===== src/rtl/count_arbiter_pkg.sv =====
// Shared types and helpers for the count_arbiter slice: FSM state encoding,
// default sizing and the round-robin winner search.
package count_arbiter_pkg;

    localparam int unsigned DEF_NREQ  = 4;
    localparam int unsigned DEF_WIDTH = 4;

    // Requester indices are carried at the width needed for the largest
    // supported NREQ, so every instance shares one pointer format.
    localparam int unsigned MAX_NREQ = 8;
    localparam int unsigned IDX_W    = 3;

    typedef enum logic [1:0] {
        ST_IDLE = 2'd0,
        ST_RUN  = 2'd1,
        ST_DONE = 2'd2
    } state_t;

    // First set request scanning ptr+1, ptr+2, ... modulo nreq.
    // Returns 0 when nothing is requested; callers qualify with |req.
    function automatic logic [IDX_W-1:0] rr_winner(
        input logic [MAX_NREQ-1:0] req,
        input logic [IDX_W-1:0]    ptr,
        input int unsigned         nreq
    );
        logic [IDX_W-1:0] cand;
        logic [IDX_W-1:0] win;
        logic             found;
        cand  = ptr;
        win   = '0;
        found = 1'b0;
        for (int unsigned k = 0; k < MAX_NREQ; k++) begin
            if (k < nreq) begin
                cand = (cand == IDX_W'(nreq - 1)) ? '0 : cand + 1'b1;
                if (!found && req[cand]) begin
                    win   = cand;
                    found = 1'b1;
                end
            end
        end
        return win;
    endfunction

endpackage


===== src/rtl/count_arbiter_rr_picker.sv =====
// Combinational round-robin picker: winner index after ptr, plus valid flag.
module count_arbiter_rr_picker
    import count_arbiter_pkg::*;
#(
    parameter int unsigned NREQ = DEF_NREQ
) (
    input  logic [NREQ-1:0]  req,
    input  logic [IDX_W-1:0] ptr,
    output logic [IDX_W-1:0] win,
    output logic             valid
);

    // Winner search and request-present flag.
    always_comb begin
        win   = rr_winner(MAX_NREQ'(req), ptr, NREQ);
        valid = |req;
    end

endmodule


===== src/rtl/count_arbiter.sv =====
// Shared up-counter sequenced among NREQ requesters. A round-robin grant
// latches the winner's terminal count; the counter runs 0..limit, then the
// winner gets a one-cycle done pulse. abort cancels a running window.
module count_arbiter
    import count_arbiter_pkg::*;
#(
    parameter int unsigned NREQ  = DEF_NREQ,
    parameter int unsigned WIDTH = DEF_WIDTH
) (
    input  logic                  clk,
    input  logic                  rst,
    input  logic [NREQ-1:0]       req,
    input  logic [NREQ*WIDTH-1:0] limit,
    input  logic                  abort,
    output logic [NREQ-1:0]       gnt,
    output logic                  busy,
    output logic [WIDTH-1:0]      count,
    output logic [NREQ-1:0]       done
);

    state_t           state;
    logic [IDX_W-1:0] ptr;
    logic [WIDTH-1:0] lim_q;

    logic [IDX_W-1:0] pick_win;
    logic             pick_valid;
    logic [WIDTH-1:0] sel_lim;
    logic [NREQ-1:0]  pick_onehot;
    logic [NREQ-1:0]  ptr_onehot;

    count_arbiter_rr_picker #(
        .NREQ(NREQ)
    ) u_picker (
        .req   (req),
        .ptr   (ptr),
        .win   (pick_win),
        .valid (pick_valid)
    );

    // Winner's terminal count and one-hot vectors for the winner and the
    // current owner (ptr always holds the owner once granted).
    always_comb begin
        sel_lim = '0;
        for (int unsigned i = 0; i < NREQ; i++) begin
            if (pick_win == IDX_W'(i)) begin
                sel_lim = limit[i*WIDTH +: WIDTH];
            end
        end
        pick_onehot = {{(NREQ-1){1'b0}}, 1'b1} << pick_win;
        ptr_onehot  = {{(NREQ-1){1'b0}}, 1'b1} << ptr;
    end

    // Window sequencing: grant in IDLE, count in RUN, one-cycle DONE.
    always_ff @(posedge clk or negedge rst) begin
        if (!rst) begin
            state <= ST_IDLE;
            gnt   <= '0;
            done  <= '0;
            count <= '0;
            lim_q <= '0;
            ptr   <= IDX_W'(NREQ - 1);
        end else begin
            done <= '0;
            case (state)
                ST_IDLE: begin
                    count <= '0;
                    if (pick_valid) begin
                        gnt   <= pick_onehot;
                        lim_q <= sel_lim;
                        ptr   <= pick_win;
                        state <= ST_RUN;
                    end
                end
                ST_RUN: begin
                    // abort takes precedence over reaching the terminal count
                    if (abort) begin
                        gnt   <= '0;
                        count <= '0;
                        state <= ST_IDLE;
                    end else if (count == lim_q) begin
                        gnt   <= '0;
                        count <= '0;
                        done  <= ptr_onehot;
                        state <= ST_DONE;
                    end else begin
                        count <= count + 1'b1;
                    end
                end
                ST_DONE: begin
                    state <= ST_IDLE;
                end
                default: begin
                    gnt   <= '0;
                    count <= '0;
                    state <= ST_IDLE;
                end
            endcase
        end
    end

    assign busy = (state == ST_RUN);

endmodule


===== config.mk =====
export PLATFORM = asap7
export DESIGN_NAME = count_arbiter
export DESIGN_NICKNAME = d
export VERILOG_FILES = /design/src/rtl/count_arbiter_pkg.sv /design/src/rtl/count_arbiter_rr_picker.sv /design/src/rtl/count_arbiter.sv
export SDC_FILE = /design/constraint.sdc
export NUM_CORES = 1
export LEC_CHECK = 0
export ABC_AREA = 0
export BUFFER_PORTS_ARGS = -buffer_cell BUFx2_ASAP7_75t_R
export CORE_ASPECT_RATIO = 0.6
export CORE_MARGIN = 2
export CORE_UTILIZATION = 45
export CORNER = WC
export DETAILED_ROUTE_END_ITERATION = 6
export PLACE_DENSITY = 0.7
export SLEW_MARGIN = 20
export SYNTH_ARGS = -nofsm -noshare
export SYNTH_HDL_FRONTEND = slang
export SYNTH_SLANG_ARGS = --single-unit
export TNS_END_PERCENT = 30

===== constraint.sdc =====
# times in ps, capacitances in fF
create_clock -name clk -period 490 [get_ports clk]
set_clock_uncertainty 20 [all_clocks]
set_input_delay 24.5 -clock clk [delete_from_list [all_inputs] [get_ports clk]]
set_output_delay 24.5 -clock clk [all_outputs]
set_load 2 [all_outputs]

# Word-level counts from Yosys, hierarchy flattened
# Cells that the tools add are included.
# classes
add_sub_neg	5
muxes	37
n_bitwise	1
n_reduce_logical	12
eq_ne	12
shift	2
order_cmp	4
# op_table
cell	n
$mux W4	12
$mux W3	8
$eq A3 B2 Y1 const B	6
$lt A3 B4 Y1 const B	4
$add A3 B1 Y3 const B	4
$bmux W1 S3	4
$pmux W4 S3	1
$pmux W4 S2	1
$shl A1 B3 Y4 const A	2
$mux W1	7
$mux W2	3
$add A4 B1 Y4 const B	1
$eq A4 B4 Y1	1
$pmux W2 S2	1
$reduce_and A2 Y1	2
$reduce_or A4 Y1	1
$eq A3 B1 Y1 const B	1
$logic_and A1 B1 Y1	3
$logic_not A1 Y1	3
$logic_not A3 Y1	1
$ne A3 B2 Y1 const B	1
$reduce_and A3 Y1	1
$eq A2 B1 Y1 const B	1
$eq A2 B2 Y1 const B	1
3 further kinds	3
# totals
elab_cells	79
reg_bits	21

# Logic depth before layout (Yosys ltp)
# Gate-level depths: netlist of the first run.
# logic_depth
depth_word	19
ltp_mapped	8
ltp_nobuf	6

# Modules after synthesis
# From an unflattened synthesis of the first run, not the netlist that was laid out.
# unflattened
hier_cells	169
hier_area_um2	21.491
# modules_own_cells
module	cells_each	instances	area_each_um2
count_arbiter	122	1	16.796
count_arbiter_rr_picker	47	1	4.695

# Worst setup path after synthesis of the first run
# Ideal clock, no wire load.
# synth_path
path_kind	reg2reg
startpoint	register ptr[1]
endpoint	register lim_q[1]
required_ps	459.4
path_slack_ps	20.8
path_stages_with_launch	9
synth_period_minus_slack_ps	469.2
arrival_time_ps	438.6
cell_sequence	DFFASRHQNx1 -> AND2x4 -> AO21x1 -> AO221x1 -> BUFx6f -> AND2x4 -> OR3x1 -> OA211x2 -> BUFx6f
# synth_via
elab_chain_cells	19
elab_cells_between_ends	41
cone_classes	add/sub: 4; eq/ne: 7; mux: 23; reduce/logical: 7
# synth_lines
item	line	rtl
start: declaration	count_arbiter.sv:22	logic [IDX_W-1:0] ptr;
start signal: assignment	count_arbiter.sv:61	ptr <= IDX_W'(NREQ - 1);
start signal: assignment	count_arbiter.sv:70	ptr <= pick_win;
$add A3 B1 Y3 or $eq A3 B2 Y1 (tied branches)	count_arbiter_pkg.sv:34	cand = (cand == IDX_W'(nreq - 1)) ? '0 : cand + 1'b1;
$mux W3 *	count_arbiter_pkg.sv:34	
branches (longest 11 deep; another with $add A3 B1 Y3)	n/a	
$mux W3 *	count_arbiter_pkg.sv:35	if (!found && req[cand]) begin
$logic_not A3 Y1	count_arbiter.sv:45	if (pick_win == IDX_W'(i)) begin
$mux W4 (3 in a row)	count_arbiter.sv:45	
$mux W4 *	count_arbiter.sv:45	
end signal: assignment	count_arbiter.sv:69	lim_q <= sel_lim;
end: declaration	count_arbiter.sv:23	logic [WIDTH-1:0] lim_q;
# Every way passes the cells marked *. The select of a mux whose other input is x is not followed.
# A chain may end at the register's enable or synchronous reset.

# Final worst setup path of the first run
# layout_path
startpoint	register ptr[1]
endpoint	register lim_q[3]
# The elaborated chain is that of the path after synthesis.

==> metrics.txt, run 1 <==
yosys warns=1; # DRC=0; crit share post-route=0.953; num ports=36; core area=about 37 µm²; via count=1,351; cts bufs inserted=3; Netlist Area Pre-Place=around 18 µm²; Simple-Gate Fraction of Synth Area=0.219; Synth Area per Inst=0.141 µm²; slowest CP cell=DFFASRHQNx1; design area=between 20 and 25 µm²; port bufs=35; max-slew violations=0; CP Launch Type=flop; Hold Crit Class=input port to async pin; VDD IR max=1.99 mV; critical path type=flop to flop; fmax=about 2100 MHz; First-pass DRT Iterations=3; maxcap violations=0; Ant. Diodes=0; synth top area cells=DFFASRHQNx1, INVx1, AND2x2; Power Density=between 8000 and 9000 nW/µm²; WP data arrival=approximately 500 ps; via-per-instance ratio=6.03; adder-cell share of the synthesized area=0; clock root buffer=BUFx2; LEAKAGE=223 nW; Max-slew headroom=0.517; Final setup violation count=0; CTS H-tree depth=1; Placed Area=approximately 21 µm²; first-pass GRT wire length=between 600 and 700 µm; sequential fraction of the synthesis area=0.426; post-route ant nets=0; total gr overflow=0; # nets final=214; initial core utilization=0.482; post-cts sizing count=0; routed len/inst=about 1.7 µm; status=finished clean; Setup TNS=0 ps; RSZ-0062 raised after global routing=false; Layout area overhead=26.9%; Worst-Margin Slew=between 150 and 200 ps; final hold violations=0; Die Span Y=around 8.9 µm; crit-path cells=AND2x4 > AO21x1 > AOI221x1 > BUFx2 > AO21x1 > OA211x2; final wirelength=slightly below 400 µm; Clock Sinks=20; Hold WS=about 8 ps; Compound-Gate Fraction of Synth Area=0.197; Crit path required time=about 520 ps; top-area cell type share of the netlist area=0.426; Yosys reg bits=20; latest clock arrival within the worst-skew pair=72 ps; Detailed Place HPWL=323 µm; largest area contributor in the netlist=DFFASRHQNx1; largest net degree at the start of global routing=21; share of layout cells above drive strength 1=0.495; Longest Clk Path Bufs=2; TritonCTS clock tree=built; Top cell by count, worst path=AO21x1; GR Util All Layers=0.0458; Worst path max stage delay=between 100 and 150 ps; vias in the first global route=between 1k and 1.5k; Worst-path clk slew=60 ps; combinational family with the most area after synthesis=simple AND/OR/NAND/NOR gates; row cnt=17; routability cong.=approximately 0.53; crit path time final=roughly 470 ps; Yosys cell types=30; Setup crit end kind=flop; Max Fanout on Critical Path=9; Die Width=about 12 µm; Iteration-0 DRC Markers=43; Mapped Cells=roughly 130; die area=108 µm²; post-synthesis xor/xnor area fraction=0.0541; Fillers=213
## metrics by stage
step                      utilization  total power, mW  std cells  setup WS [ps]
after floorplan                     -            0.157        145           20.8
after global placement          0.580            0.160        208           28.2
after detailed placement        0.580            0.162        208           15.2
after CTS                       0.608            0.180        222           8.22
after global routing            0.612            0.188        224           7.04
final                           0.612            0.181        224           23.2
## logic make-up after synthesis
| group | Yosys count |
|---|---|
| other cells | 1 |
| xor+xnor | 6 |
| buf+inv | 28 |
| compound gates | 30 |
| flops | 20 |
| simple gates | 41 |
## cells in the mapped netlist
master / count
NAND2x2: 1
NOR2x1: 1
AOI21x1: 1
AO22x1: 1
BUFx3: 3
BUFx2: 1
AND3x2: 2
DFFASRHQNx1: 20
TIEHIx1: 1
INVx2: 2
BUFx4f: 1
AO221x1: 1
AND2x4: 3
OA21x2: 6
OR4x1: 2
AND3x1: 5
AOI221x1: 2
AND2x2: 8
OR3x1: 5
AO21x1: 8
OA211x2: 6
XNOR2x2: 2
XOR2x2: 4
NAND2x1: 7
OAI21x1: 1
OR2x2: 6
INVx1: 18
OR2x4: 1
OAI22x1: 4
BUFx6f: 3
## per-layer routing
metal / up-vias / wire length [µm] / global-route usage
M5: 0 / 19 / 0.0160
M7: - / 0 / 0
M2: 703 / 143 / 0.0969
M6: 0 / 0 / 0
M1: 519 / - / -
M3: 108 / 172 / 0.0823
M4: 21 / 54 / 0.0296
## state kept, by name, summed over array words and instances, names as in the netlist
register	cells
state	2
lim_q	4
gnt	4
ptr	2
count	4
done	4
## worst paths after layout
| path | from | slack, ps | cells past startpoint | end |
|---|---|---|---|---|
| min in group clk | abort | 16 | 5 | state[1] |
| hold / removal | rst | 8 | 4 | count[2] |
| setup / recovery | ptr[1] | 23 | 6 | lim_q[3] |
| max in group asynchronous | rst | 360 | 4 | ptr[1] |
| hold reg to reg | gnt[2] | 61 | 1 | gnt[2] |
| setup reg to reg | ptr[1] | 23 | 6 | lim_q[3] |
## power breakdown
group          switching (mW)  internal, mW
clock network          0.0128       0.00568
registers              0.0134        0.0492
logic                  0.0458        0.0538
total                  0.0720         0.109
## placed cells by master, fill, tap and decap left out, types with 6 or more instances in the layout
master / instances
NAND2x1: 7
BUFx2: 52
AO21x1: 8
INVx1: 18
DFFASRHQNx1: 20
OA21x2: 6
AND2x2: 8
OR2x2: 6
TIEHIx1: 20
OA211x2: 6
## critical path: cells and delay by family (launching register included)
kind	cells	cell delay, ps
AO/OA/AOI/OAI	4	182
AND/OR/NAND/NOR	1	47
buffers and inverters	1	66
flip-flops	1	128
## layout make-up
cell class                      count  area (µm²)  share of cell area
Clock inverter                      1      0.0729             0.00323
Tap cell                           34       0.991              0.0439
Inverter                           20       0.904              0.0400
Sequential cell                    20        7.58               0.335
Multi-Input combinational cell     77        8.38               0.371
Timing Repair Buffer               49        3.57               0.158
Tie cell                           20       0.875              0.0387
Clock buffer                        3       0.219             0.00968
## repair_timing
item,4_1_cts,5_1_grt
hold endpoints to repair,27,1
hold buffers,10,1
setup buffers,0,1
setup endpoints to repair,0,3
Power figures use the tool's default switching activity.
==> inputs of run 2 (changes only) <==
- BUFFER_PORTS_ARGS: -buffer_cell BUFx2_ASAP7_75t_R -> -buffer_cell BUFx4_ASAP7_75t_R
==> metrics.txt, run 2 (synthesis gave the netlist of run 1 again) <==
status=finished clean (unchanged); Layout area overhead=30.6% (was 26.9%); clock root buffer=BUFx2 (unchanged); Die Span Y=8.87 µm (unchanged); LEAKAGE=255 nW (was 223 nW); initial core utilization=0.482 (unchanged); Longest Clk Path Bufs=2 (unchanged); fmax=2140 MHz (about the same); RSZ-0062 raised after global routing=false (unchanged); latest clock arrival within the worst-skew pair=69 ps (was 72 ps); # nets final=209 (was 214); Power Density=8000 nW/µm² (was 8010 nW/µm²); max-slew violations=0 (unchanged); vias in the first global route=1,261 (was 1,234); crit share post-route=0.953 (about the same); GR Util All Layers=0.0445 (was 0.0458); Setup TNS=0 ps (unchanged); largest net degree at the start of global routing=21 (unchanged); DP Worst Slack=15.9 ps (was 15.2 ps); core area=36.9 µm² (unchanged); total gr overflow=0 (unchanged); Detailed Place HPWL=314 µm (was 323 µm); CTS H-tree depth=1 (unchanged); Max Fanout on Critical Path=7 (was 9); Die Width=12.1 µm (unchanged); Max-slew headroom=0.559 (was 0.517); row cnt=17 (unchanged); via count=1,284 (was 1,351); share of layout cells above drive strength 1=0.478 (was 0.495); Setup crit end kind=flop (unchanged); port bufs=35 (unchanged); CP Launch Type=flop (unchanged); critical path type=flop to flop (unchanged); routability cong.=0.542 (was 0.529); # DRC=0 (unchanged); via-per-instance ratio=5.89 (was 6.03); Crit path required time=514 ps (was 518 ps); VDD IR max=2.02 mV (was 1.99 mV); Final setup violation count=0 (unchanged); cts bufs inserted=3 (unchanged); Ant. Diodes=0 (unchanged); post-cts sizing count=0 (unchanged); final hold violations=0 (unchanged); WP data arrival=491 ps (was 495 ps); Iteration-0 DRC Markers=74 (was 43); routed len/inst=1.77 µm (was 1.74 µm); most common cell after layout, fill and taps aside=BUFx4 (was BUFx2); post-route ant nets=0 (unchanged); final wirelength=385 µm (was 390 µm); worst setup margin=23.3 ps (was 23.2 ps); maxcap violations=0 (unchanged); die area=108 µm² (unchanged); Hold Crit Class=input port to flop (was input port to async pin); First-pass DRT Iterations=2 (was 3); crit path time final=467 ps (about the same); Worst-Margin Slew=141 ps (was 154 ps); num ports=36 (unchanged); first-pass GRT wire length=616 µm (was 627 µm); Clock Sinks=20 (unchanged); TritonCTS clock tree=built (unchanged); Worst-path clk slew=52 ps (was 60 ps); commonest cells after routing, fill and taps aside=BUFx4, DFFASRHQNx1, TIEHIx1 (was BUFx2, DFFASRHQNx1, TIEHIx1)
==> run 2: cell types whose count changed in the layout (fill, tap and decap cells not counted), sizes merged <==
cell / before / now
BUF: 52 / 47
INV: 21 / 20
==> run 2: layout make-up <==
cell class | count | area [µm²]
Sequential cell | 20 | 7.58
Fill cell | 203 | 13.7
Clock buffer | 3 | 0.219
Multi-Input combinational cell | 77 | 8.38
Tie cell | 20 | 0.875
Inverter | 20 | 0.904
Timing Repair Buffer | 44 | 4.30
Tap cell | 34 | 0.991
==> run 2: final timing paths <==
check                      endpoint  cells past startpoint  startpoint  slack [ps]
setup / recovery           lim_q[3]                      6      ptr[1]          23
hold / removal             state[1]                      4       abort           8
setup reg to reg           lim_q[3]                      6      ptr[1]          23
hold reg to reg              gnt[2]                      1      gnt[2]          61
max in group asynchronous    ptr[1]                      4         rst         350
min in group asynchronous  state[0]                      4         rst          23
==> run 2: repair_timing <==
| action | in CTS | in global routing |
|---|---|---|
| hold endpoints to repair | 21 | 0 |
| hold buffers | 4 | 0 |
| endpoints found under the setup margin | 0 | 1 |
| setup buffers | 0 | 3 |
==> run 2: metal layers <==
metal / GRT usage / routed length (µm)
M3: 0.0765 / 161
M2: 0.0987 / 157
M5: 0.0204 / 24
M4: 0.0237 / 41
M6: 0 / 0
M7: 0 / 0
==> run 2: worst max-delay path, cell delays in order, from the launching register on <==
cell and delay (ps):
DFFASRHQNx1 140, NAND2x1 35, AO22x1 43, AO221x1 77, BUFx2 56, AND2x2 33
OA211x2 36
==> run 2: through the flow <==
step	power (mW)	hold WS, ps	cell area (µm²)	std cells	utilization
after floorplan	0.157	-38.3	18.6	145	-
after global placement	0.166	23.7	22.5	208	0.608
after detailed placement	0.167	23.7	22.5	208	0.608
after CTS	0.183	4.06	23.0	215	0.622
after global routing	0.194	3.88	23.3	218	0.630
final	0.186	7.97	23.3	218	0.630
==> run 2: report_power, final <==
part,switching [mW],internal [mW]
Sequential,0.0141,0.0492
Clock,0.0113,0.00497
Combinational,0.0452,0.0609
==> inputs of run 3 (changes only) <==
- ABC_AREA: 0 -> 1
- PLACE_DENSITY: 0.7 -> 0.68
==> metrics.txt, run 3 <==
failing checks=setup timing; # nets final=306 (was 209); GR Util All Layers=0.0439 (was 0.0445); vias in the first global route=1,578 (was 1,261); post-route ant nets=0 (unchanged); Layout area overhead=33.6% (was 30.6%); yosys warns=1 (unchanged); latest clock arrival within the worst-skew pair=67 ps (was 69 ps); Setup TNS=-139 ps (was 0 ps); crit path time final=514 ps (was 467 ps); CP Launch Type=flop (unchanged); Max-slew headroom=0.566 (was 0.559); top-count cell post-synth=INVx1 (was DFFASRHQNx1); Fillers=303 (was 203); worst setup margin=-24.2 ps (was 23.3 ps); final hold violations=0 (unchanged); CTS H-tree depth=1 (unchanged); Yosys reg bits=20 (unchanged); Mapped Cells=193 (was 126); WP data arrival=540 ps (was 491 ps); cts bufs inserted=3 (unchanged); VDD IR max=4.60 mV (was 2.02 mV); status=finished with violations (was finished clean); Die Width=13.5 µm (was 12.1 µm); total power=0.391 mW (was 0.186 mW); footprint of the multi-input gates=14.4 µm² (was 8.38 µm²); Detailed Place HPWL=407 µm (was 314 µm); Max Fanout on Critical Path=6 (was 7); num ports=36 (unchanged); row cnt=20 (was 17); # DRC=0 (unchanged); crit share post-route=1.05 (was 0.953); routability cong.=0.552 (was 0.542); largest net degree at the start of global routing=21 (unchanged); commonest cells after routing, fill and taps aside=INVx1, BUFx4, BUFx2 (was BUFx4, DFFASRHQNx1, TIEHIx1); total gr overflow=0 (unchanged); port bufs=35 (unchanged); Synth async-reset ratio=1.00 (unchanged); routed len/inst=1.47 µm (was 1.77 µm); LEAKAGE=343 nW (was 255 nW); largest area contributor in the netlist=DFFASRHQNx1 (unchanged); share of layout cells above drive strength 1=0.402 (was 0.478); Power Density=11,900 nW/µm² (was 8000 nW/µm²); Setup crit end kind=flop (unchanged); die area=132 µm² (was 108 µm²); first-pass GRT wire length=776 µm (was 616 µm); Crit path required time=516 ps (was 514 ps); Hold Crit Class=input port to async pin (was input port to flop); Yosys cell types=28 (was 30); maxcap violations=0 (unchanged); First-pass DRT Iterations=2 (unchanged); fmax=1940 MHz (was 2140 MHz); Reg area=7.58 µm² (unchanged); Worst-path clk slew=49 ps (was 52 ps); Die Span Y=9.73 µm (was 8.87 µm); final wirelength=472 µm (was 385 µm); Longest Clk Path Bufs=2 (unchanged); core area=51.0 µm² (was 36.9 µm²); final cell count without fillers=321 (was 218); Synth Area per Inst=0.127 µm² (was 0.141 µm²); Worst-Margin Slew=139 ps (was 141 ps); critical path type=flop to flop (unchanged); design area=32.8 µm² (was 23.3 µm²); sequential fraction of the synthesis area=0.308 (was 0.426); reg-to-reg setup timing slack=-24 ps (was 23 ps); synth top area cells=DFFASRHQNx1, NOR2x1, NAND2x2 (was DFFASRHQNx1, INVx1, AND2x2); TritonCTS clock tree=built (unchanged); Iteration-0 DRC Markers=28 (was 74); max-slew violations=0 (unchanged); initial core utilization=0.482 (about the same); Hold WS=1.16 ps (was 7.97 ps); Final setup violation count=8 (was 0); via count=1,781 (was 1,284); via-per-instance ratio=5.55 (was 5.89); Clock Sinks=20 (unchanged); RSZ-0062 raised after global routing=true (was false); Placed Area=31.5 µm² (was 22.5 µm²); Ant. Diodes=0 (unchanged); synth cell count leaders=INVx1, NOR2x1, DFFASRHQNx1 (was DFFASRHQNx1, INVx1, AND2x2, AO21x1, NAND2x1); Placed Cells=305 (was 208); Netlist Area Pre-Place=24.6 µm² (was 17.8 µm²); ys flop type=DFFASRHQNx1 (unchanged); clock root buffer=BUFx2 (unchanged); top-area cell type share of the netlist area=0.308 (was 0.426)
run 3: changes by cell type after synthesis, moves of 4 or more:
| cell | change |
|---|---|
| NAND2x2 | +11 |
| INVx1 | +17 |
| NAND3x1 | +7 |
| OAI21x1 | +10 |
| NOR2x1 | +25 |
| OR2x2 | -6 |
| NOR3x1 | +7 |
| AOI21x1 | +8 |
| OA211x2 | -6 |
| AND3x1 | +4 |
| NAND2x1 | +5 |
run 3: metrics by stage:
step | utilization | setup WS (ps)
2_1_floorplan | - | -22.1
3_3_place_gp | 0.618 | -24.4
3_5_place_dp | 0.618 | -26.8
4_1_cts | 0.639 | -27.1
5_1_grt | 0.644 | -39.2
6_report | 0.644 | -24.2
run 3: area by class of cell:
cell class,count,area share
inverters,40,0.0577
multi-input cells,127,0.438
well taps,40,0.0355
repair buffers,71,0.205
clock buffers,3,0.00666
flip-flops and latches,20,0.231
tie cells,20,0.0266
run 3: layer usage:
metal	wire [µm]	share of wire	up-vias	track usage
M2	226	0.48	925	0.122
M5	14	0.030	0	0.0104
M7	0	0	-	0
M1	-	-	753	-
M4	50	0.11	14	0.0209
M3	180	0.38	89	0.0642
M6	0	0	0	0
run 3: worst paths after layout:
path / cells past startpoint / from / to
min in group clk: 5 / limit[1] / lim_q[1]
max in group asynchronous: 3 / rst / ptr[0]
worst max register to register: 14 / ptr[0] / lim_q[0]
worst min register to register: 1 / gnt[1] / gnt[1]
worst max-delay path: 14 / ptr[0] / lim_q[0]
worst min-delay path: 3 / rst / done[0]
run 3: critical path, cell delays in order, from the launching register on:
cell	delay, ps
DFFASRHQNx1	114
BUFx3	55
INVx6	20
NAND2x2	18
NAND2x2	25
NAND2x2	27
NAND2x2	28
INVx2	16
AOI21x1	20
AOI21x1	21
BUFx6f	34
BUFx6f	29
NOR3x1	19
NOR3x1	27
AOI21x1	19
run 3: repair_timing:
action,CTS,global route
setup buffers,1,1
pin swaps,0,1
resized for setup,1,4
endpoints found under the hold margin,25,0
hold buffers,10,0
cloned,1,0
endpoints found under the setup margin,8,9
run 3: power by group:
part           leakage [nW]  internal (mW)  total, mW  switching, mW
logic                   297          0.145      0.318          0.172
registers              42.5         0.0478     0.0582         0.0104
clock network          2.83        0.00497     0.0155         0.0105
total                   343          0.198      0.391          0.193
run 3: cells by family (layout without fill, tap and decap cells):
kind of cell,after synthesis,count (layout),synth area share
AOI/OAI and AO/OA,32,32,0.147
xor gates and xnor gates,7,7,0.0463
buffers and inverters,45,114,0.109
DFF,20,20,0.308
other,1,20,0.00178
and+or+nand+nor,88,88,0.387
